<file path="src/rtl/mc_control_fsm.sv">
// -----------------------------------------------------------------------------
// mc_control_fsm
//
// Multi-cycle control sequencer for a single-ALU MIPS datapath. Each
// instruction steps through FETCH -> DECODE -> (EXEC -> MEM -> WB | BRANCH |
// JUMP). The sequencer produces ALU, memory, register-file and PC strobes.
// Data-memory accesses wait on dm_ready, and a bounded wait counter aborts the
// access when memory never answers.
//
// Optional feature: define MC_PERF_CNT_EN to add the perf_cycles and
// perf_retired performance counters.
//
// Ports:
//   clk          rising-edge clock
//   rst          synchronous active-high reset (all outputs forced to 0)
//   opcode       instr[31:26] from the instruction register
//   funct        instr[5:0] from the instruction register
//   alu_zero     ALU zero flag (beq condition)
//   dm_ready     data memory accepted write / read data valid
//   ir_write     latch instruction into IR
//   pc_write     update PC
//   pc_src       00 PC+4, 01 branch target, 10 jump target
//   reg_write    register-file write enable
//   reg_dst      1 = rd, 0 = rt
//   alu_op       00 add, 10 sub, 01 or, 11 lui
//   alu_src_imm  ALU second operand is the immediate
//   dm_write     data memory write enable
//   dm_to_reg    data memory read select (lw)
//   state        current state encoding (debug)
//   instr_done   one-cycle pulse on instruction retire
//   illegal_op   one-cycle pulse on an undecodable instruction
//   mem_timeout  one-cycle pulse when a MEM wait is aborted
//   perf_cycles  non-reset cycle count      (MC_PERF_CNT_EN only)
//   perf_retired retired instruction count  (MC_PERF_CNT_EN only)
// -----------------------------------------------------------------------------
module mc_control_fsm #(
    parameter int MEM_WAIT_MAX = 15,
    parameter int PERF_W       = 32
) (
    input  logic              clk,
    input  logic              rst,
    input  logic [5:0]        opcode,
    input  logic [5:0]        funct,
    input  logic              alu_zero,
    input  logic              dm_ready,
    output logic              ir_write,
    output logic              pc_write,
    output logic [1:0]        pc_src,
    output logic              reg_write,
    output logic              reg_dst,
    output logic [1:0]        alu_op,
    output logic              alu_src_imm,
    output logic              dm_write,
    output logic              dm_to_reg,
    output logic [3:0]        state,
    output logic              instr_done,
    output logic              illegal_op,
    output logic              mem_timeout
`ifdef MC_PERF_CNT_EN
    ,
    output logic [PERF_W-1:0] perf_cycles,
    output logic [PERF_W-1:0] perf_retired
`endif
);

    typedef enum logic [3:0] {
        S_FETCH  = 4'd0,
        S_DECODE = 4'd1,
        S_EXEC   = 4'd2,
        S_MEM_RD = 4'd3,
        S_MEM_WR = 4'd4,
        S_WB     = 4'd5,
        S_BRANCH = 4'd6,
        S_JUMP   = 4'd7
    } state_t;

    localparam logic [5:0] OP_RTYPE = 6'b000000;
    localparam logic [5:0] OP_ORI   = 6'b001101;
    localparam logic [5:0] OP_LUI   = 6'b001111;
    localparam logic [5:0] OP_LW    = 6'b100011;
    localparam logic [5:0] OP_SW    = 6'b101011;
    localparam logic [5:0] OP_BEQ   = 6'b000100;
    localparam logic [5:0] OP_J     = 6'b000010;
    localparam logic [5:0] FN_ADD   = 6'b100000;
    localparam logic [5:0] FN_SUB   = 6'b100010;

    // Wait counter is just wide enough to hold MEM_WAIT_MAX.
    localparam int               CNT_W      = (MEM_WAIT_MAX > 1) ? $clog2(MEM_WAIT_MAX + 1) : 1;
    localparam logic [CNT_W-1:0] WAIT_MAX_C = CNT_W'(MEM_WAIT_MAX);
    localparam logic             TIMEOUT_EN = (MEM_WAIT_MAX != 0);

    if (PERF_W < 1) begin : g_bad_perf_w
        $error("mc_control_fsm: PERF_W must be at least 1");
    end

    state_t           r_state;
    state_t           w_next_state;
    logic [5:0]       r_opcode;
    logic [5:0]       r_funct;
    logic [CNT_W-1:0] r_wait_cnt;
    logic             w_in_mem;
    logic             w_timeout;

    // True for every instruction this sequencer knows how to execute.
    function automatic logic f_is_legal(input logic [5:0] op, input logic [5:0] fn);
        logic legal;
        case (op)
            OP_RTYPE: legal = (fn == FN_ADD) || (fn == FN_SUB);
            OP_ORI, OP_LUI, OP_LW, OP_SW, OP_BEQ, OP_J: legal = 1'b1;
            default:  legal = 1'b0;
        endcase
        return legal;
    endfunction

    // ALU operation for the EXEC step; also held through MEM and WB.
    function automatic logic [1:0] f_alu_op(input logic [5:0] op, input logic [5:0] fn);
        logic [1:0] sel;
        case (op)
            OP_RTYPE: sel = (fn == FN_SUB) ? 2'b10 : 2'b00;
            OP_ORI:   sel = 2'b01;
            OP_LUI:   sel = 2'b11;
            default:  sel = 2'b00;
        endcase
        return sel;
    endfunction

    // Immediate-operand instructions.
    function automatic logic f_alu_imm(input logic [5:0] op);
        logic imm;
        case (op)
            OP_ORI, OP_LUI, OP_LW, OP_SW: imm = 1'b1;
            default:                      imm = 1'b0;
        endcase
        return imm;
    endfunction

    assign w_in_mem  = (r_state == S_MEM_RD) || (r_state == S_MEM_WR);
    // A ready memory on the same cycle wins over the abort.
    assign w_timeout = TIMEOUT_EN && w_in_mem && !dm_ready && (r_wait_cnt == WAIT_MAX_C);

    // State register.
    always_ff @(posedge clk) begin
        if (rst) begin
            r_state <= S_FETCH;
        end else begin
            r_state <= w_next_state;
        end
    end

    // Latch opcode/funct in DECODE so later states are immune to IR changes.
    always_ff @(posedge clk) begin
        if (rst) begin
            r_opcode <= 6'd0;
            r_funct  <= 6'd0;
        end else if (r_state == S_DECODE) begin
            r_opcode <= opcode;
            r_funct  <= funct;
        end else begin
            r_opcode <= r_opcode;
            r_funct  <= r_funct;
        end
    end

    // Count unanswered MEM cycles; zero outside MEM so every entry starts fresh.
    always_ff @(posedge clk) begin
        if (rst) begin
            r_wait_cnt <= {CNT_W{1'b0}};
        end else if (w_in_mem && !dm_ready) begin
            if (r_wait_cnt != WAIT_MAX_C) begin
                r_wait_cnt <= r_wait_cnt + CNT_W'(1);
            end else begin
                r_wait_cnt <= r_wait_cnt;
            end
        end else begin
            r_wait_cnt <= {CNT_W{1'b0}};
        end
    end

    // Next-state logic.
    always_comb begin
        w_next_state = S_FETCH;
        case (r_state)
            S_FETCH: w_next_state = S_DECODE;
            S_DECODE: begin
                if (!f_is_legal(opcode, funct)) begin
                    w_next_state = S_FETCH;
                end else if (opcode == OP_BEQ) begin
                    w_next_state = S_BRANCH;
                end else if (opcode == OP_J) begin
                    w_next_state = S_JUMP;
                end else begin
                    w_next_state = S_EXEC;
                end
            end
            S_EXEC: begin
                if (r_opcode == OP_LW) begin
                    w_next_state = S_MEM_RD;
                end else if (r_opcode == OP_SW) begin
                    w_next_state = S_MEM_WR;
                end else begin
                    w_next_state = S_WB;
                end
            end
            S_MEM_RD: begin
                if (dm_ready) begin
                    w_next_state = S_WB;
                end else if (w_timeout) begin
                    w_next_state = S_FETCH;
                end else begin
                    w_next_state = S_MEM_RD;
                end
            end
            S_MEM_WR: begin
                if (dm_ready || w_timeout) begin
                    w_next_state = S_FETCH;
                end else begin
                    w_next_state = S_MEM_WR;
                end
            end
            S_WB, S_BRANCH, S_JUMP: w_next_state = S_FETCH;
            default: w_next_state = S_FETCH;
        endcase
    end

    // Output decode; everything is held at 0 while reset is asserted.
    always_comb begin
        ir_write    = 1'b0;
        pc_write    = 1'b0;
        pc_src      = 2'b00;
        reg_write   = 1'b0;
        reg_dst     = 1'b0;
        alu_op      = 2'b00;
        alu_src_imm = 1'b0;
        dm_write    = 1'b0;
        dm_to_reg   = 1'b0;
        state       = 4'd0;
        instr_done  = 1'b0;
        illegal_op  = 1'b0;
        mem_timeout = 1'b0;
        if (!rst) begin
            state = r_state;
            case (r_state)
                S_FETCH: begin
                    ir_write = 1'b1;
                    pc_write = 1'b1;
                end
                S_DECODE: begin
                    illegal_op = !f_is_legal(opcode, funct);
                end
                S_EXEC: begin
                    alu_op      = f_alu_op(r_opcode, r_funct);
                    alu_src_imm = f_alu_imm(r_opcode);
                end
                S_MEM_RD: begin
                    alu_op      = f_alu_op(r_opcode, r_funct);
                    alu_src_imm = f_alu_imm(r_opcode);
                    dm_to_reg   = 1'b1;
                    mem_timeout = w_timeout;
                end
                S_MEM_WR: begin
                    alu_op      = f_alu_op(r_opcode, r_funct);
                    alu_src_imm = f_alu_imm(r_opcode);
                    // Write is held while waiting, dropped on the abort cycle.
                    dm_write    = !w_timeout;
                    mem_timeout = w_timeout;
                    instr_done  = dm_ready;
                end
                S_WB: begin
                    alu_op      = f_alu_op(r_opcode, r_funct);
                    alu_src_imm = f_alu_imm(r_opcode);
                    reg_write   = 1'b1;
                    reg_dst     = (r_opcode == OP_RTYPE);
                    dm_to_reg   = (r_opcode == OP_LW);
                    instr_done  = 1'b1;
                end
                S_BRANCH: begin
                    alu_op     = 2'b10;
                    pc_src     = 2'b01;
                    pc_write   = alu_zero;
                    instr_done = 1'b1;
                end
                S_JUMP: begin
                    pc_src     = 2'b10;
                    pc_write   = 1'b1;
                    instr_done = 1'b1;
                end
                default: begin
                    state = r_state;
                end
            endcase
        end else begin
            state = 4'd0;
        end
    end

`ifdef MC_PERF_CNT_EN
    logic [PERF_W-1:0] r_perf_cycles;
    logic [PERF_W-1:0] r_perf_retired;

    // Free-running performance counters, wrapping naturally.
    always_ff @(posedge clk) begin
        if (rst) begin
            r_perf_cycles  <= {PERF_W{1'b0}};
            r_perf_retired <= {PERF_W{1'b0}};
        end else begin
            r_perf_cycles <= r_perf_cycles + PERF_W'(1);
            if (instr_done) begin
                r_perf_retired <= r_perf_retired + PERF_W'(1);
            end else begin
                r_perf_retired <= r_perf_retired;
            end
        end
    end

    assign perf_cycles  = rst ? {PERF_W{1'b0}} : r_perf_cycles;
    assign perf_retired = rst ? {PERF_W{1'b0}} : r_perf_retired;
`endif

endmodule

</file>
<file path="config.mk">
export PLATFORM = asap7
export DESIGN_NAME = mc_control_fsm
export DESIGN_NICKNAME = d
export VERILOG_FILES = /design/src/rtl/mc_control_fsm.sv
export SDC_FILE = /design/constraint.sdc
export NUM_CORES = 1
export LEC_CHECK = 0
export ABC_CLOCK_PERIOD_IN_PS = 580
export BUFFER_PORTS_ARGS = -buffer_cell BUFx2_ASAP7_75t_R
export CORE_AREA = 1.5 1.5 9.2 7.5
export CORNER = BC
export CTS_CLUSTER_DIAMETER = 30
export DETAILED_ROUTE_END_ITERATION = 6
export DIE_AREA = 0 0 10.7 9
export GPL_TIMING_DRIVEN = 0
export PLACE_DENSITY_LB_ADDON = 0.15
export SLEW_MARGIN = 15
export SYNTH_ARGS = -nofsm -noshare
export SYNTH_HDL_FRONTEND = slang
export SYNTH_SLANG_ARGS = --single-unit
</file>
<file path="constraint.sdc">
# times in ps, capacitances in fF
create_clock -name clk -period 580 [get_ports clk]
set_clock_uncertainty 20 [all_clocks]
set_input_delay 58 -clock clk [delete_from_list [all_inputs] [get_ports clk]]
set_output_delay 58 -clock clk [all_outputs]
set_load 5 [all_outputs]
</file>
<file path="asap7_excerpts/config.mk">
# From asap7/config.mk (excerpt)
# The design's config.mk overrides what is set with ?=.
export DONT_USE_CELLS          = *x1p*_ASAP7* *xp*_ASAP7*
export DONT_USE_CELLS          += SDF* ICG*
export MIN_ROUTING_LAYER       ?= M2
export MIN_CLK_ROUTING_LAYER   ?= M4
export MAX_ROUTING_LAYER       ?= M7
</file>
<file path="asap7_excerpts/tech.lef">
# From asap7/lef/asap7_tech_1x_201209.lef (excerpt)
LAYER M2
  TYPE ROUTING ;
  DIRECTION HORIZONTAL ;
  WIDTH 0.018 ;
  PITCH 0.045 0.036 ;
END M2
LAYER M3
  TYPE ROUTING ;
  DIRECTION VERTICAL ;
  PITCH 0.036 ;
  WIDTH 0.018 ;
END M3
LAYER M4
  TYPE ROUTING ;
  DIRECTION HORIZONTAL ;
  PITCH 0.048 ;
  WIDTH 0.024 ;
END M4
LAYER M5
  TYPE ROUTING ;
  DIRECTION VERTICAL ;
  PITCH 0.048 ;
  WIDTH 0.024 ;
END M5
LAYER M6
  TYPE ROUTING ;
  DIRECTION HORIZONTAL ;
  PITCH 0.064 ;
  WIDTH 0.032 ;
END M6
LAYER M7
  TYPE ROUTING ;
  DIRECTION VERTICAL ;
  PITCH 0.064 ;
  WIDTH 0.032 ;
  TYPE ROUTING ;
  DIRECTION VERTICAL ;
END M7
# From asap7/lef/asap7sc7p5t_28_R_1x_220121a.lef (excerpt)
SITE asap7sc7p5t
  CLASS CORE ;
  SIZE 0.054 BY 0.270 ;
END asap7sc7p5t
</file>
<file path="asap7_excerpts/setRC.tcl">
# From asap7/setRC.tcl (excerpt)
# kohm/um and fF/um, for estimates until the routed wires are extracted.
set_layer_rc -layer M2 -resistance 4.62311E-02 -capacitance 1.84542E-01
set_layer_rc -layer M3 -resistance 3.63251E-02 -capacitance 1.53955E-01
set_layer_rc -layer M4 -resistance 2.03083E-02 -capacitance 1.89434E-01
set_layer_rc -layer M5 -resistance 1.93005E-02 -capacitance 1.71593E-01
set_layer_rc -layer M6 -resistance 1.18619E-02 -capacitance 1.76146E-01
set_layer_rc -layer M7 -resistance 1.25311E-02 -capacitance 1.47030E-01
set_wire_rc -signal -resistance 3.23151E-02 -capacitance 1.73323E-01
set_wire_rc -clock -resistance 5.13971E-02 -capacitance 1.44549E-01
</file>
<file path="asap7_excerpts/cells.lib">
/* An excerpt, not the whole library; the values are those that the flow read. Cells: for some kinds
   of gate, the type with the most instances after synthesis of run 1. It also covers part of the
   worst setup path after layout of run 1. Delay tables are given for some arcs of that path. All
   files have the units and conditions of the first. Everything else is left out. */
/* asap7/lib/NLDM/asap7sc7p5t_INVBUF_RVT_FF_nldm_220122.lib.gz */
library (asap7sc7p5t_INVBUF_RVT_FF_nldm_211120) {
  delay_model : table_lookup;
  capacitive_load_unit (1,ff);
  leakage_power_unit : "1pW";
  time_unit : "1ps";
  voltage_unit : "1V";
  nom_temperature : 0;
  nom_voltage : 0.77;
  operating_conditions (PVT_0P77V_0C) {
    process : 1;
    temperature : 0;
    voltage : 0.77;
  }
  lu_table_template (delay_template_7x7_x1) {
    variable_1 : input_net_transition;
    variable_2 : total_output_net_capacitance;
  }
  cell (BUFx2_ASAP7_75t_R) {
    area : 0.0729;
    pin (Y) {
      direction : output;
      function : "A";
      timing () {
        related_pin : "A";
        timing_sense : positive_unate;
        timing_type : combinational;
        cell_rise (delay_template_7x7_x1) {
          index_1 ("5, 10, 20, 40, 80, 160, 320");
          index_2 ("1.44, 2.88, 5.76, 11.52, 23.04, 46.08, 92.16");
          values ( \
            "12.833, 15.1458, 19.2469, 27.0069, 42.2618, 72.6543, 133.354", \
            "14.375, 16.6819, 20.7855, 28.5441, 43.7948, 74.1835, 134.892", \
            "17.1077, 19.4002, 23.4934, 31.2509, 46.5124, 76.8973, 137.61", \
            "20.8177, 23.184, 27.2907, 35.1222, 50.3904, 80.7705, 141.482", \
            "25.6039, 28.1015, 32.3042, 40.0777, 55.4388, 85.8452, 146.558", \
            "31.6728, 34.398, 38.8072, 46.5747, 61.8341, 92.0182, 152.527", \
            "38.4882, 41.6179, 46.4592, 54.3858, 69.8277, 100.137, 160.306" \
          );
        }
      }
    }
    pin (A) {
      direction : input;
      capacitance : 0.577042;
    }
  }
  cell (INVx1_ASAP7_75t_R) {
    area : 0.04374;
    leakage_power () {
      value : 32.6162;
    }
    pin (Y) {
      direction : output;
      function : "!A";
    }
    pin (A) {
      direction : input;
      capacitance : 0.683716;
    }
  }
  cell (INVx2_ASAP7_75t_R) {
    area : 0.05832;
    pin (Y) {
      direction : output;
      function : "!A";
      timing () {
        related_pin : "A";
        timing_sense : negative_unate;
        timing_type : combinational;
        cell_rise (delay_template_7x7_x1) {
          index_1 ("5, 10, 20, 40, 80, 160, 320");
          index_2 ("1.44, 2.88, 5.76, 11.52, 23.04, 46.08, 92.16");
          values ( \
            "4.89116, 6.83512, 10.7036, 18.2808, 33.4802, 63.7118, 124.294", \
            "6.27745, 8.52927, 12.3304, 19.9639, 35.1223, 65.3697, 125.889", \
            "8.25895, 11.2629, 15.8389, 23.4689, 38.5453, 68.7406, 129.233", \
            "10.978, 14.9511, 21.1601, 30.3434, 45.7047, 75.9444, 136.188", \
            "14.7425, 20.1642, 28.4331, 40.8575, 59.4439, 89.9515, 150.031", \
            "20.3441, 27.3995, 38.5863, 55.3843, 80.322, 117.479, 178.268", \
            "28.7247, 38.2065, 52.6754, 75.2637, 109.333, 159.068, 234.122" \
          );
        }
      }
    }
    pin (A) {
      direction : input;
      capacitance : 1.32045;
    }
  }
}
/* asap7/lib/NLDM/asap7sc7p5t_OA_RVT_FF_nldm_211120.lib.gz */
library (asap7sc7p5t_OA_RVT_FF_nldm_211120) {
  cell (OA211x2_ASAP7_75t_R) {
    area : 0.11664;
    leakage_power () {
      value : 109.87;
    }
    pin (Y) {
      direction : output;
      function : "(A1 * B * C) + (A2 * B * C)";
    }
    pin (A1) {
      direction : input;
      capacitance : 0.541166;
    }
    pin (A2) {
      direction : input;
      capacitance : 0.570419;
    }
    pin (B) {
      direction : input;
      capacitance : 0.437017;
    }
    pin (C) {
      direction : input;
      capacitance : 0.447261;
    }
  }
}
/* asap7/lib/NLDM/asap7sc7p5t_SIMPLE_RVT_FF_nldm_211120.lib.gz */
library (asap7sc7p5t_SIMPLE_RVT_FF_nldm_250407) {
  cell (NAND2x1_ASAP7_75t_R) {
    area : 0.08748;
    cell_leakage_power : 73.0228;
    leakage_power () {
      value : 73.0228;
    }
    pin (Y) {
      direction : output;
      function : "(!A) + (!B)";
    }
    pin (A) {
      direction : input;
      capacitance : 1.07898;
    }
    pin (B) {
      direction : input;
      capacitance : 1.08055;
    }
  }
}
/* asap7/lib/NLDM/asap7sc7p5t_SEQ_RVT_FF_nldm_220123.lib */
library (asap7sc7p5t_SEQ_RVT_FF_nldm_220123) {
  cell (DFFHQNx1_ASAP7_75t_R) {
    area : 0.2916;
    leakage_power () {
      value : 150.698;
    }
    pin (QN) {
      direction : output;
      function : "IQN";
    }
    pin (CLK) {
      direction : input;
      capacitance : 0.52201;
    }
    pin (D) {
      direction : input;
      capacitance : 0.62135;
    }
    ff (IQN,IQNN) {
      clocked_on : "CLK";
      next_state : "!D";
    }
  }
}
</file>
# Use of the excerpt's cells after synthesis of run 1
# lib_cell n total_area_um2
set synth_cells_by_type {}
lappend synth_cells_by_type {DFFHQNx1 19 5.540}
lappend synth_cells_by_type {INVx1 18 0.787}
lappend synth_cells_by_type {OA211x2 15 1.750}
lappend synth_cells_by_type {NAND2x1 15 1.312}
lappend synth_cells_by_type {BUFx2 4 0.292}
lappend synth_cells_by_type {INVx2 3 0.175}
lappend synth_cells_by_type {{other types (27)} 76 8.063}
lappend synth_cells_by_type {total 150 17.919}

# Worst setup path after layout of run 1, arc by arc
# With extracted wires. A load is pins plus wire; the timer also models wire resistance, so a delay can differ from the table's value at that load.
dict set report layout_path_start {
  kind {register -> output}
  launch_clock_arrival_ps 34.3
}
# lib_cell arc edges wire_delay_in_ps input_slew_ps fanout load_fF cell_delay_ps
set layout_path_arcs {}
lappend layout_path_arcs {DFFHQNx1 CLK->QN rise->fall 0.0 26.7 5 5.80 55.8}
lappend layout_path_arcs {INVx2 A->Y fall->rise 0.6 39.6 6 5.66 20.7}
lappend layout_path_arcs {NAND2x2 A->Y rise->fall 0.2 26.1 3 2.97 10.1}
lappend layout_path_arcs {OA22x2 A2->Y fall->fall 0.2 12.2 1 0.89 18.7}
lappend layout_path_arcs {OR3x1 C->Y fall->fall 0.1 7.7 1 0.80 20.5}
lappend layout_path_arcs {BUFx2 A->Y fall->fall 0.1 8.9 5 6.38 21.0}
lappend layout_path_arcs {NOR2x1 B->Y fall->rise 0.6 20.1 1 0.67 8.9}
lappend layout_path_arcs {BUFx2 A->Y rise->rise 0.1 11.4 1 5.17 20.0}
dict set report layout_path_end {
  arrival_time_ps 212.4
  required_time_ps 502.0
  path_slack_ps 289.6
}

==> summary.md, run 1 <==
The post-synthesis cell count is 150. The tools report the nature of the critical path startpoint as a register. The worst register-to-register path has a setup slack of 379 ps. TritonCTS built the clock tree. The tools report the count of H-tree levels built during CTS as 1. The cell type with the highest aggregate area in the netlist is DFFHQNx1_ASAP7_75t_R. The logs give 0 for the residual overflow from global routing and 247 for the number of filler cells placed in the layout. The number of antenna diodes in the final layout is 0.

By area the synthesized netlist is led by DFFHQNx1_ASAP7_75t_R (31%), OA211x2_ASAP7_75t_R (9.8%), NAND2x1_ASAP7_75t_R (7.3%). STA puts the critical path data required time at 502 ps. The worst hold path depth works out to 1.

The tools report the worst flop-to-flop path startpoint as r_state[1]$_SDFF_PP0_. Across the VDD grid, the largest voltage drop is 2.073 mV. The logs give 0.365 for the clock share of power and 17.92 um^2 for the synthesized cell area. Worst hold path endpoint: r_wait_cnt[3]$_SDFFE_PP0P_. The count of endpoints failing hold in the final timing report came out at 0.

The period utilization came out at 0.5007. Clock-pin slew was measured on the worst setup and hold paths at 27 ps. The run finished with clean final reports. The width of the chip works out to 10.70 um. The core region is 43.48 um^2.

The quantity of I/O buffers inserted on ports came out at 31. Averaged over all synthesized cells, the footprint is 0.1195 um^2. The DRC violation total after the first TritonRoute iteration was 7. The top flip-flop cell by instance count after synthesis is DFFHQNx1_ASAP7_75t_R. Cell depth of the worst flop-to-flop path: 6. The cell total after placement was 223; the floorplan row count was 21.

The commonest cells after synthesis are DFFHQNx1_ASAP7_75t_R (19), INVx1_ASAP7_75t_R (18), NAND2x1_ASAP7_75t_R (15), OA211x2_ASAP7_75t_R (15), AND3x1_ASAP7_75t_R (10). The congestion estimate from routability-driven global placement came to 0.5132. The clock latency of the later-clocked register in the worst-skew pair is 35 ps, and the number of buffers added to fix hold violations after cts is 0.

Number of DRC violations after detailed routing: 0. Fraction of power spent switching nets: 0.2625. The proportion of power drawn by flip-flops and latches is 0.436. The number of warnings reported in the yosys synthesis log is 1. Yosys instantiated no cell more often than DFFHQNx1_ASAP7_75t_R. In this run the critical register-to-register path is captured at r_opcode[2]$_SDFFE_PP0P_. The shortest clock period the worst path allows after layout is 290.4 ps, and the area fraction of the dominant cell type after synthesis is 0.3092. The tools report the power share of the combinational group as 0.198.

During I/O placement, the number of pins put on the boundary was 34. For the number of global-route vias before repair, the log shows 1355. In this run the most critical hold path is launched from r_wait_cnt[3]$_SDFFE_PP0P_. The worst slew margin relative to its limit was 0.8525; the layout overhead on the synthesized area was 23.11%. TritonCTS created 3 clock buffers. The number of nets handed over by synthesis was 166.

The total setup buffers inserted after CTS was 0; the maximum operating frequency was 3.444 GHz. The run gives 315.1 um as the estimated wirelength of the detail-placed design. Of all nets on the critical path, the largest fanout is 6. Dividing the detail-routed wire length by the instance count gives 1.687 um.

The die area came out at 96.30 um^2. Dividing total power by cell area gives a power density of 5916 nW/um^2. Across the run, the number of max-cap violations was 0. The arrival time of data at the critical path endpoint came out at 212 ps.

Die height: 9 um. The tools report the effective utilization at floorplan as 0.4121. The share of async-settable or async-resettable flops after synthesis was 0; the final-stage net count was 202. The total area of multi-input combinational cells was 10.12 um^2.

Post-synthesis sequential element count: 19. The share of post-route cells with drive strength above 1 works out to 0.4486. For the count of final max-slew check failures, the log shows 0. The worst-margin pin slew is 47.21 ps, and the number of distinct library cells after synthesis is 33. For the CTS sink count, the log shows 19. The critical path is of the register to output pin type.

The final layout contains routed wiring with a total length of 383 um. The clock passes through at most 2 buffers. In the final layout, flip-flops and latches occupy 5.540 um^2.

Endpoint type of the worst setup path: an output pin. The first-pass GRT wire length was 616 um. The run gives 0.3092 as the fraction of the yosys area taken by sequential cells.

The analysis attributes to cell leakage a power of 0.01475 uW. Setup repair after global routing left no endpoint under its margin. The number of vias per cell after detailed routing works out to 6.216.

In this run the clock root is driven by a BUFx2_ASAP7_75t_R. After the flow finishes, the layout carries non-filler instances totaling 227. The run gives 13 as the largest net degree at the start of global routing. Summed over all nets, the switching power comes to 34.25 uW. Once the clock tree was built, the resizer swapped 0 gates to a different size. The logs give 96.24 uW for the cell internal power dissipation and 0.04958 for the total global-route track usage. The detailed-routing iteration count for the pre-antenna-repair pass was 2; the post-route antenna net violation count was 0.

For the total via count in the routed design, the log shows 1411. The run gives 0 ps as the total negative slack. Setup violations remaining at the end of the flow were counted as 0.

The path class of the tightest hold or removal check is register to register.
## flip-flops by register name, summed over array words and instances, names as in the netlist
register    flops
r_wait_cnt      4
r_state         3
r_funct         6
r_opcode        6
## cells in the final DEF, fill, tap and decap left out, types with 2 or more instances in the layout
| master | synthesis | routed |
|---|---|---|
| BUFx6f_ASAP7_75t_R | 3 | 3 |
| OR3x1_ASAP7_75t_R | 4 | 4 |
| OR5x1_ASAP7_75t_R | 3 | 3 |
| BUFx2_ASAP7_75t_R | 4 | 38 |
| AND2x2_ASAP7_75t_R | 2 | 2 |
| AND4x1_ASAP7_75t_R | 5 | 5 |
| OR2x2_ASAP7_75t_R | 3 | 3 |
| AND4x2_ASAP7_75t_R | 2 | 2 |
| INVx2_ASAP7_75t_R | 3 | 3 |
| AND5x1_ASAP7_75t_R | 2 | 2 |
| OA211x2_ASAP7_75t_R | 15 | 15 |
| OAI21x1_ASAP7_75t_R | 3 | 3 |
| NAND2x1_ASAP7_75t_R | 15 | 15 |
| BUFx3_ASAP7_75t_R | 2 | 2 |
| OA21x2_ASAP7_75t_R | 4 | 4 |
| DFFHQNx1_ASAP7_75t_R | 19 | 19 |
| AO21x1_ASAP7_75t_R | 2 | 2 |
| INVx1_ASAP7_75t_R | 18 | 18 |
| AND3x1_ASAP7_75t_R | 10 | 10 |
| NOR2x1_ASAP7_75t_R | 9 | 9 |
| XNOR2x2_ASAP7_75t_R | 2 | 2 |
| AOI21x1_ASAP7_75t_R | 4 | 4 |
| BUFx8_ASAP7_75t_R | 2 | 2 |
| OR4x1_ASAP7_75t_R | 5 | 5 |
## kinds of logic after synthesis
family / count (synthesis) / share of synthesized area
AND/OR/NAND/NOR: 65 / 0.3491
XOR/XNOR: 2 / 0.01790
buffers and inverters: 32 / 0.1237
other: 1 / 0.002441
flip-flops: 19 / 0.3092
AO/OA/AOI/OAI: 31 / 0.1977
## metrics by stage
step | total power (uW) | utilization | instance area [um^2] | setup slack (ps) | hold WS (ps)
after global placement | 84.30 | 0.4923 | 21.40 | 307.0 | 18.14
after CTS | 131.0 | 0.5074 | 22.06 | 288.8 | 19.78
after detailed placement | 84.66 | 0.4923 | 21.40 | 306.5 | 18.83
after floorplan | 78.25 | - | 17.92 | 325.1 | 17.40
after global routing | 133.7 | 0.5074 | 22.06 | 282.2 | 19.04
final | 130.5 | 0.5074 | 22.06 | 289.6 | 19.37
## power by group through the flow
| stage | registers (uW) | clock network [uW] | logic, uW |
|---|---|---|---|
| CTS | 56.9 | 48.1 | 26.0 |
| finish | 57.0 | 47.7 | 25.9 |
| floorplan | 58.3 | 0 | 20.0 |
| global placement | 58.7 | 0 | 25.6 |
| detailed placement | 58.8 | 0 | 25.9 |
| global route | 57.2 | 49.4 | 27.2 |
## cell type report
class | instances | share of cell area
multi-input cells | 98 | 0.4587
flip-flops and latches | 19 | 0.2512
repair buffers | 31 | 0.1024
plain buffers | 11 | 0.05684
well taps | 42 | 0.05552
inverters | 21 | 0.04362
clock buffers | 4 | 0.02974
tie cells | 1 | 0.001983
## per-layer routing
layer / global-route usage / wire length, um
M7: 0 / 0
M6: 0 / 0
M5: 0.01840 / 16
M4: 0.01912 / 34
M3: 0.08964 / 163
M2: 0.1160 / 168
## worst max-delay path: stages, from the launching register on
cell                  delay, ps
DFFHQNx1_ASAP7_75t_R         56
INVx2_ASAP7_75t_R            21
NAND2x2_ASAP7_75t_R          10
OA22x2_ASAP7_75t_R           19
OR3x1_ASAP7_75t_R            20
BUFx2_ASAP7_75t_R            21
NOR2x1_ASAP7_75t_R            9
BUFx2_ASAP7_75t_R            20
## worst max path at each step
| stage | start | to | slack, ps | cells past startpoint |
|---|---|---|---|---|
| after floorplan | rst | alu_op[1] | 325 | 5 |
| after global placement | opcode[5] | illegal_op | 307 | 7 |
| after detailed placement | opcode[5] | illegal_op | 306 | 7 |
| after CTS | r_state[1]$_SDFF_PP0_ | mem_timeout | 289 | 7 |
| after global routing | r_state[1]$_SDFF_PP0_ | mem_timeout | 282 | 7 |
| final | r_state[1]$_SDFF_PP0_ | mem_timeout | 290 | 7 |
No activity file was read; power rests on OpenSTA's default activity.
==> run 2, diff against run 1 <==
--- a/config.mk
+++ b/config.mk
@@ -5,7 +5,7 @@
 export SDC_FILE = /design/constraint.sdc
 export NUM_CORES = 1
 export LEC_CHECK = 0
-export ABC_CLOCK_PERIOD_IN_PS = 580
+export ABC_CLOCK_PERIOD_IN_PS = 240
 export BUFFER_PORTS_ARGS = -buffer_cell BUFx2_ASAP7_75t_R
 export CORE_AREA = 1.5 1.5 9.2 7.5
 export CORNER = BC
==> constraint.sdc (replaced) <==
# times in ps, capacitances in fF
create_clock -name clk -period 240 [get_ports clk]
set_clock_uncertainty 20 [all_clocks]
set_input_delay 24 -clock clk [delete_from_list [all_inputs] [get_ports clk]]
set_output_delay 24 -clock clk [all_outputs]
set_load 5 [all_outputs]
==> run 2 against run 1 <==
  * First-iteration DRC count increased to 4.0 times the previous value
  * Combinational power increased to 3.1 times the previous value
  * Setup slack got worse by 290 ps
  * Critical path type unchanged
  * Worst hold slack got worse by 17 ps
  * Count of clock-buffer cells in the layout unchanged
  * Largest power group unchanged
  * Power increased to 2.5 times the previous value
  * Critical endpoint is now dm_to_reg
==> summary.md, run 2 (synthesized netlist as in run 1, its figures left out) <==
The run finished with clean final reports. The tools report the clock share of power as 0.347 (-0.018). The worst setup path is captured at an output pin. The worst hold path depth came out at 3 (+2). Wire length on M3: 188 um (+15%). Worst path required time: 196 ps (-306 ps). The tools report the residual overflow from global routing as 0 (unchanged). From synthesis to final layout, the design area changed by 41.90%. The quantity of I/O buffers inserted on ports was 31 (unchanged); the clock latency of the later-clocked register in the worst-skew pair was 35 ps (about the same). The proportion of power drawn by flip-flops and latches was 0.409 (-0.027); the number of setup violations in the final report was 0 (unchanged). The worst slew margin relative to its limit came out at 0.9049 (+0.05246). The run gives 0 (unchanged) as the count of final max-slew check failures. Shortest clock period the worst path allows after layout: 236.3 ps. The register clock-pin slew on the reported worst setup and hold paths is 28 ps (about the same), and the total via count in the routed design is 1619 (+15%). The run gives 0 (unchanged) as the post-route antenna net violation count. The instance count on the critical path works out to 5 (-2). The clock buffer count from CTS was 3 (unchanged). The count of maximum capacitance violations was 0 (unchanged).

The period utilization came out at 0.9846. The tools report the count of H-tree levels built during CTS as 1 (unchanged). The count of pins on the block boundary was 34 (unchanged); the wire length per cell after detailed routing was 1.579 um (-6.4%).

The arrival time of data at the critical path endpoint is 192 ps (-20 ps). The number of global-route vias before repair came out at 1499 (+11%). The count of endpoints failing hold in the final timing report came out at 0 (unchanged). The tools report the final-stage net count as 241 (+19%). Number of vias per cell after detailed routing: 6.086 (-2.1%).

The fraction of power spent switching nets was 0.2615 (-0.0009265). The largest registers in the layout are r_funct: 6 flops, r_opcode: 6 flops, r_wait_cnt: 4 flops. The total length of routed M4 wires came out at 39 um (+15%).

The total global-route track usage came out at 0.05242 (+0.002838). The family with the most delay on the worst path was simple AND/OR/NAND/NOR gates. TritonCTS built the clock tree. The cell internal power dissipation came out at 245.5 uW (+160%). The floorplan row count was 21 (unchanged); the maximum operating frequency was 4.232 GHz. The cell at the slowest stage of the critical path was DFFHQNx1_ASAP7_75t_R. The highest cell delay on the worst timing path was 48 ps (-8 ps).

The buffer and inverter count on the worst path was 2 (-1). The number of buffers on the longest clock path is 2 (unchanged). Detailed-routing iteration count for the pre-antenna-repair pass: 2 (unchanged).

The tools report the last weighted congestion value of the routability-driven placer as 0.5132 (unchanged). The classification of the worst setup path was register to output pin. The nature of the critical path startpoint was a register.

The power density of the placed cells works out to 13070 nW/um^2 (+120%). For the worst-case hold slack, the log shows 2.861 ps (-16.51 ps). The die area came out at 96.30 um^2 (unchanged).

The total length of routed wires came out at 420 um (+9.7%). The signal on the critical path passes through INVx1 -> AND4x2 -> AND5x1 -> OA21x2 -> BUFx2. The run gives 0.4121 (unchanged) as the effective utilization at floorplan. Clock tree synthesis selected as its root buffer the cell BUFx2_ASAP7_75t_R. The top cell types in the final layout, fill and taps aside, are BUFx2_ASAP7_75t_R (54), BUFx3_ASAP7_75t_R (23), INVx1_ASAP7_75t_R (18).

The cell depth of the worst flop-to-flop path works out to 7 (+1). Number of DRC violations after detailed routing: 0 (unchanged). The first-pass GRT wire length was 657 um (+6.7%).

The share of post-route cells with drive strength above 1 is 0.5670 (+0.1183). The run gives 5.119 mV (+150%) as the worst-case vdd ir drop. The cell leakage power came out at 0.01857 uW (+26%). The logs give 28 (+21) for the DRC violation total after the first TritonRoute iteration and 315.1 um (unchanged) for the estimated wirelength of the detail-placed design. Setup repair after global routing could not meet its margin everywhere.

The tools report the final cell utilization of the core as 0.5848 (+0.07746). The area of the placeable core was 43.48 um^2 (unchanged); the wire length on M2 was 173 um (+3.0%). The largest net degree at the start of global routing was 13 (unchanged); the net switching power was 86.95 uW (+150%). For the final antenna diode count, the log shows 0 (unchanged).

The worst hold path belongs to the class input port to register. The width of the chip is 10.70 um (unchanged), and the worst-margin pin slew is 30.42 ps (-16.79 ps). The die height was 9 um (unchanged); the CTS sink count was 19 (unchanged). The library cell used most frequently in the layout, excluding fill and tap cells, is BUFx2_ASAP7_75t_R. The run gives 0.245 (+0.047) as the power share of the combinational group.

The maximum fanout along the worst path is 4 (-2).
run 2: changes by cell type in the layout (fill, tap and decap cells not counted), sizes merged:
cell,change
BUF,+39
run 2: path summary, 6_finish.rpt:
| kind | startpoint | endpoint | slack (ps) |
|---|---|---|---|
| setup / recovery | r_opcode[5]$_SDFFE_PP0P_ | dm_to_reg | 4 |
| hold / removal | opcode[0] | r_opcode[0]$_SDFFE_PP0P_ | 3 |
| setup reg to reg | r_state[1]$_SDFF_PP0_ | r_funct[5]$_SDFFE_PP0P_ | 37 |
| hold reg to reg | r_wait_cnt[3]$_SDFFE_PP0P_ | r_wait_cnt[3]$_SDFFE_PP0P_ | 20 |
run 2: worst register-to-register path: stages (launching register included):
cell and delay [ps]:
DFFHQNx2_ASAP7_75t_R 54, INVx3_ASAP7_75t_R 10, BUFx3_ASAP7_75t_R 16, OR3x1_ASAP7_75t_R 21, BUFx3_ASAP7_75t_R 18, BUFx3_ASAP7_75t_R 24
NAND2x1_ASAP7_75t_R 12, OA211x2_ASAP7_75t_R 21
run 2: area by class of cell:
type | count | area, um^2
Fill cell | 253 | 18.05
Timing Repair Buffer | 71 | 5.599
Inverter | 21 | 0.9914
Tap cell | 42 | 1.225
Clock buffer | 4 | 0.6561
Sequential cell | 19 | 5.599
Tie cell | 1 | 0.04374
Buffer | 10 | 1.181
Multi-Input combinational cell | 98 | 10.13
run 2: power by group through the flow:
stage	Clock, uW	Sequential, uW	Combinational (uW)
finish	115	136	81.3
global route	119	136	84.8
CTS	116	136	75.0
detailed placement	0	142	62.6
global placement	0	142	61.8
floorplan	0	141	48.3
run 2: timing repair:
item,4_1_cts,5_1_grt
pin swaps,3,4
gates resized for setup,8,4
endpoints found under the setup margin,4,6
hold buffers,21,0
hold endpoints to repair,17,0
setup buffers,9,10
run 2: layer usage:
layer  up-vias  global-route usage  part of all wire
M3          98             0.09728              0.45
M1         668                   -                 -
M4          19             0.01742             0.093
M7           -                   0                 0
M5           0             0.01795             0.040
M2         834              0.1235              0.41
M6           0                   0                 0
run 2: through the flow:
| stage | TNS, ps | worst slack (ps) | std cells | area (um^2) | total power (uW) |
|---|---|---|---|---|---|
| floorplan | 0 | 32.00 | 150 | 17.92 | 189.1 |
| global placement | 0 | 26.15 | 223 | 21.40 | 203.7 |
| detailed placement | 0 | 26.01 | 223 | 21.40 | 204.6 |
| CTS | -1.001 | -1.001 | 256 | 24.48 | 327.4 |
| global route | -3.238 | -1.671 | 266 | 25.43 | 339.7 |
| finish | 0 | 3.691 | 266 | 25.43 | 332.5 |
==> run 3, diff against run 2 <==
--- a/config.mk
+++ b/config.mk
@@ -5,7 +5,7 @@
 export SDC_FILE = /design/constraint.sdc
 export NUM_CORES = 1
 export LEC_CHECK = 0
-export ABC_CLOCK_PERIOD_IN_PS = 240
+export ABC_CLOCK_PERIOD_IN_PS = 235
 export BUFFER_PORTS_ARGS = -buffer_cell BUFx2_ASAP7_75t_R
 export CORE_AREA = 1.5 1.5 9.2 7.5
 export CORNER = BC
==> constraint.sdc (replaced) <==
# times in ps, capacitances in fF
create_clock -name clk -period 235 [get_ports clk]
set_clock_uncertainty 20 [all_clocks]
set_input_delay 23.5 -clock clk [delete_from_list [all_inputs] [get_ports clk]]
set_output_delay 23.5 -clock clk [all_outputs]
set_load 5 [all_outputs]
==> run 3 against run 2 <==
  * The run now ends with setup timing unresolved
  * Critical path depth rose by 1
  * Final cell count decreased by 0.38%
  * Register-to-register slack got worse by 7 ps
  * Global-route usage is 0.052 points higher
  * Critical path type unchanged
  * Critical endpoint is now alu_op[1]
  * Final area did not move
  * First-iteration DRC count rose by 54%
  * Setup slack lost 4.9 ps
  * Sequential power hardly changed
==> summary.md, run 3 (synthesized netlist as in run 1, its figures left out) <==
Layout overhead on the synthesized area: 41.90% (unchanged). For the first-pass GRT wire length, the log shows 664 um (+1.1%). For the worst setup slack for register-to-register paths, the log shows 30 ps (-7 ps).

The die height came out at 9 um (unchanged). Count of H-tree levels built during CTS: 1 (unchanged). The library cell used most frequently in the layout, excluding fill and tap cells, is BUFx2_ASAP7_75t_R.

For the last weighted congestion value of the routability-driven placer, the log shows 0.5132 (unchanged). The logs give 0.09861 (+0.001328) for the M3 layer usage reported by global route and 10.22 um^2 (+0.86%) for the total area of multi-input combinational cells. Traced cell by cell, the critical path runs through AND4x1 -> AND3x1 -> AND4x1 -> AO21x1 -> AO21x1 -> BUFx3. The tools report the worst slew margin relative to its limit as 0.9004 (-0.004552).

The flow ran to the end, but the final reports show violations. The tools report the proportion of power drawn by flip-flops and latches as 0.404 (-0.005). The final cell count without fillers came out at 265 (-0.38%). The endpoint identified for the worst register-to-register timing path is r_funct[5]$_SDFFE_PP0P_. For this run, the top clock speed supported by timing is 4.233 GHz. The tools report the number of filler cells placed in the layout as 248 (-2.0%). The count of endpoints failing hold in the final timing report was 0 (unchanged).

The largest registers in the layout are r_funct: 6 flops, r_opcode: 6 flops, r_wait_cnt: 4 flops. For the total global-route track usage, the log shows 0.05295 (+0.0005235). The share of post-route cells with drive strength above 1 is 0.5650 (-0.001942), and the CTS sink count is 19 (unchanged). The period utilization was 1.005.

The register clock-pin slew on the reported worst setup and hold paths came out at 28 ps (about the same). The maximum fanout along the worst path came out at 4 (unchanged). The wire length per cell after detailed routing was 1.566 um (-0.82%).

Residual overflow from global routing: 0 (unchanged). Count of maximum capacitance violations: 0 (unchanged). The run gives 5.599 um^2 (unchanged) as the area taken by flip-flops and latches. The tools report the nature of the critical path startpoint as a register.

The worst hold path depth was 3 (unchanged); the total length of routed wires was 415 um (-1.2%). The logs give 0.01837 uW (-1.1%) for the cell leakage power and 0.4121 (unchanged) for the effective utilization at floorplan. The width of the chip works out to 10.70 um (unchanged).

In this run the most critical hold path is launched from opcode[0]. The total via count in the routed design is 1642 (+1.4%), and the worst path required time is 192 ps (-5 ps). The fraction of M2 tracks used by global routing was 0.1254 (+0.001888). The tools report the final worst setup slack as -1.230 ps (-4.921 ps). The final-stage net count was 240 (-0.41%).

The fraction of power spent switching nets was 0.2612 (-0.0003029). By startpoint and endpoint, the worst setup path is classified as register to output pin. The worst-case hold slack is 1.973 ps (-0.8875 ps), and the worst-margin pin slew is 31.88 ps (+1.456 ps).

The power share of the combinational group is 0.252 (+0.007), and the cell total after placement is 223 (unchanged). The largest individual stage delay along the critical path comes from the cell DFFHQNx1_ASAP7_75t_R. The path class of the tightest hold or removal check is input port to register.

The post-route antenna net violation count is 0 (unchanged), and the cell depth of the worst flop-to-flop path is 7 (unchanged). The quantity of I/O buffers inserted on ports was 31 (unchanged). Setup repair after global routing could not meet its margin everywhere. The logs give 5.232 mV (+2.2%) for the worst-case vdd ir drop and 1507 (+0.53%) for the number of global-route vias before repair. The checks that failed: setup timing. The total chip power is 342.3 uW (+3.0%). The shortest clock period the worst path allows after layout is 236.2 ps. The endpoint type of the worst setup path is an output pin. The DRC violation total after the first TritonRoute iteration is 43 (+54%), and the clock latency of the later-clocked register in the worst-skew pair is 35 ps (about the same).

Number of buffers on the longest clock path: 2 (unchanged). The run gives 0 (unchanged) as the count of final max-slew check failures. For the net switching power, the log shows 89.41 uW (+2.8%).

The library cells used most frequently in the layout, excluding fill and tap cells, are BUFx2_ASAP7_75t_R (53), BUFx3_ASAP7_75t_R (24), INVx1_ASAP7_75t_R (18). The number of setup violations in the final report came out at 1 (+1). In this run the critical register-to-register path is launched from r_state[1]$_SDFF_PP0_. The root buffer cell chosen for the clock tree is BUFx2_ASAP7_75t_R.

The logs give 21 (unchanged) for the floorplan row count and 0 (unchanged) for the number of DRC violations after detailed routing. The highest cell delay on the worst timing path is 49 ps (about the same), and the clock share of power is 0.344 (-0.003). The logs give 193 ps (about the same) for the arrival time of data at the critical path endpoint and 0.01784 (+0.0004248) for the global routing M4 resource utilization.

The clock buffer count from CTS came out at 3 (unchanged). The number of vias per cell after detailed routing works out to 6.196 (+1.8%). Worst hold path endpoint: r_opcode[0]$_SDFFE_PP0P_. The estimated wirelength of the detail-placed design is 315.1 um (unchanged). The die area was 96.30 um^2 (unchanged). The tools report the final antenna diode count as 0 (unchanged). TritonCTS built the clock tree.

The power density of the placed cells is 13460 nW/um^2 (+3.0%). For the area of the placeable core, the log shows 43.48 um^2 (unchanged). M2 is the most crowded layer.

The detailed-routing iteration count for the pre-antenna-repair pass is 2 (unchanged). The run gives 13 (unchanged) as the largest net degree at the start of global routing. The logs give 34 (unchanged) for the count of pins on the block boundary and 252.9 uW (+3.0%) for the cell internal power dissipation.
## run 3: cell type report
cell class | instances | area share
multi-input cells | 98 | 0.4020
inverters | 21 | 0.03956
tie cells | 1 | 0.001720
plain buffers | 9 | 0.04071
flip-flops and latches | 19 | 0.2202
well taps | 42 | 0.04817
repair buffers | 71 | 0.2219
clock buffers | 4 | 0.02580
## run 3: critical path, delay by kind of cell (launching register included)
| family | cells | cell delay, ps |
|---|---|---|
| DFF | 1 | 49 |
| buffers and inverters | 1 | 16 |
| and+or+nand+nor | 3 | 66 |
| AOI/OAI and AO/OA | 2 | 24 |
## run 3: worst max-delay path by stage
stage	startpoint	end	slack, ps
3_5_place_dp	r_state[1]$_SDFF_PP0_	mem_timeout	22
5_1_grt	r_opcode[5]$_SDFFE_PP0P_	alu_op[1]	-6
6_report	r_opcode[5]$_SDFFE_PP0P_	alu_op[1]	-1
2_1_floorplan	r_state[1]$_SDFF_PP0_	alu_op[1]	27
4_1_cts	r_opcode[5]$_SDFFE_PP0P_	alu_op[1]	-2
3_3_place_gp	r_state[1]$_SDFF_PP0_	mem_timeout	22
## run 3: repair_timing
item	CTS	global route
resized for setup	11	4
pin swaps	6	6
hold buffers	20	0
setup endpoints to repair	7	5
endpoints found under the hold margin	13	0
setup buffers	13	8
## run 3: per-layer routing
metal / vias up / wire [um]
M1: 666 / -
M2: 859 / 175
M3: 98 / 184
M4: 19 / 40
M5: 0 / 16
M6: 0 / 0
M7: - / 0
## run 3: per-stage QoR
step	setup WS (ps)	cell area, um^2	util	setup TNS [ps]
floorplan	27.50	17.92	-	0
global placement	21.65	21.40	0.4923	0
detailed placement	21.51	21.40	0.4923	0
CTS	-1.683	24.51	0.5637	-1.683
global route	-5.977	25.43	0.5848	-6.531
finish	-1.230	25.43	0.5848	-1.230
## run 3: power by group through the flow
stage | sequential, uW | combinational, uW | clock (uW)
final | 138 | 86.1 | 118
after global routing | 139 | 89.8 | 121
after CTS | 139 | 79.9 | 119
after detailed placement | 145 | 63.9 | 0
after global placement | 145 | 63.1 | 0
after floorplan | 144 | 49.3 | 0
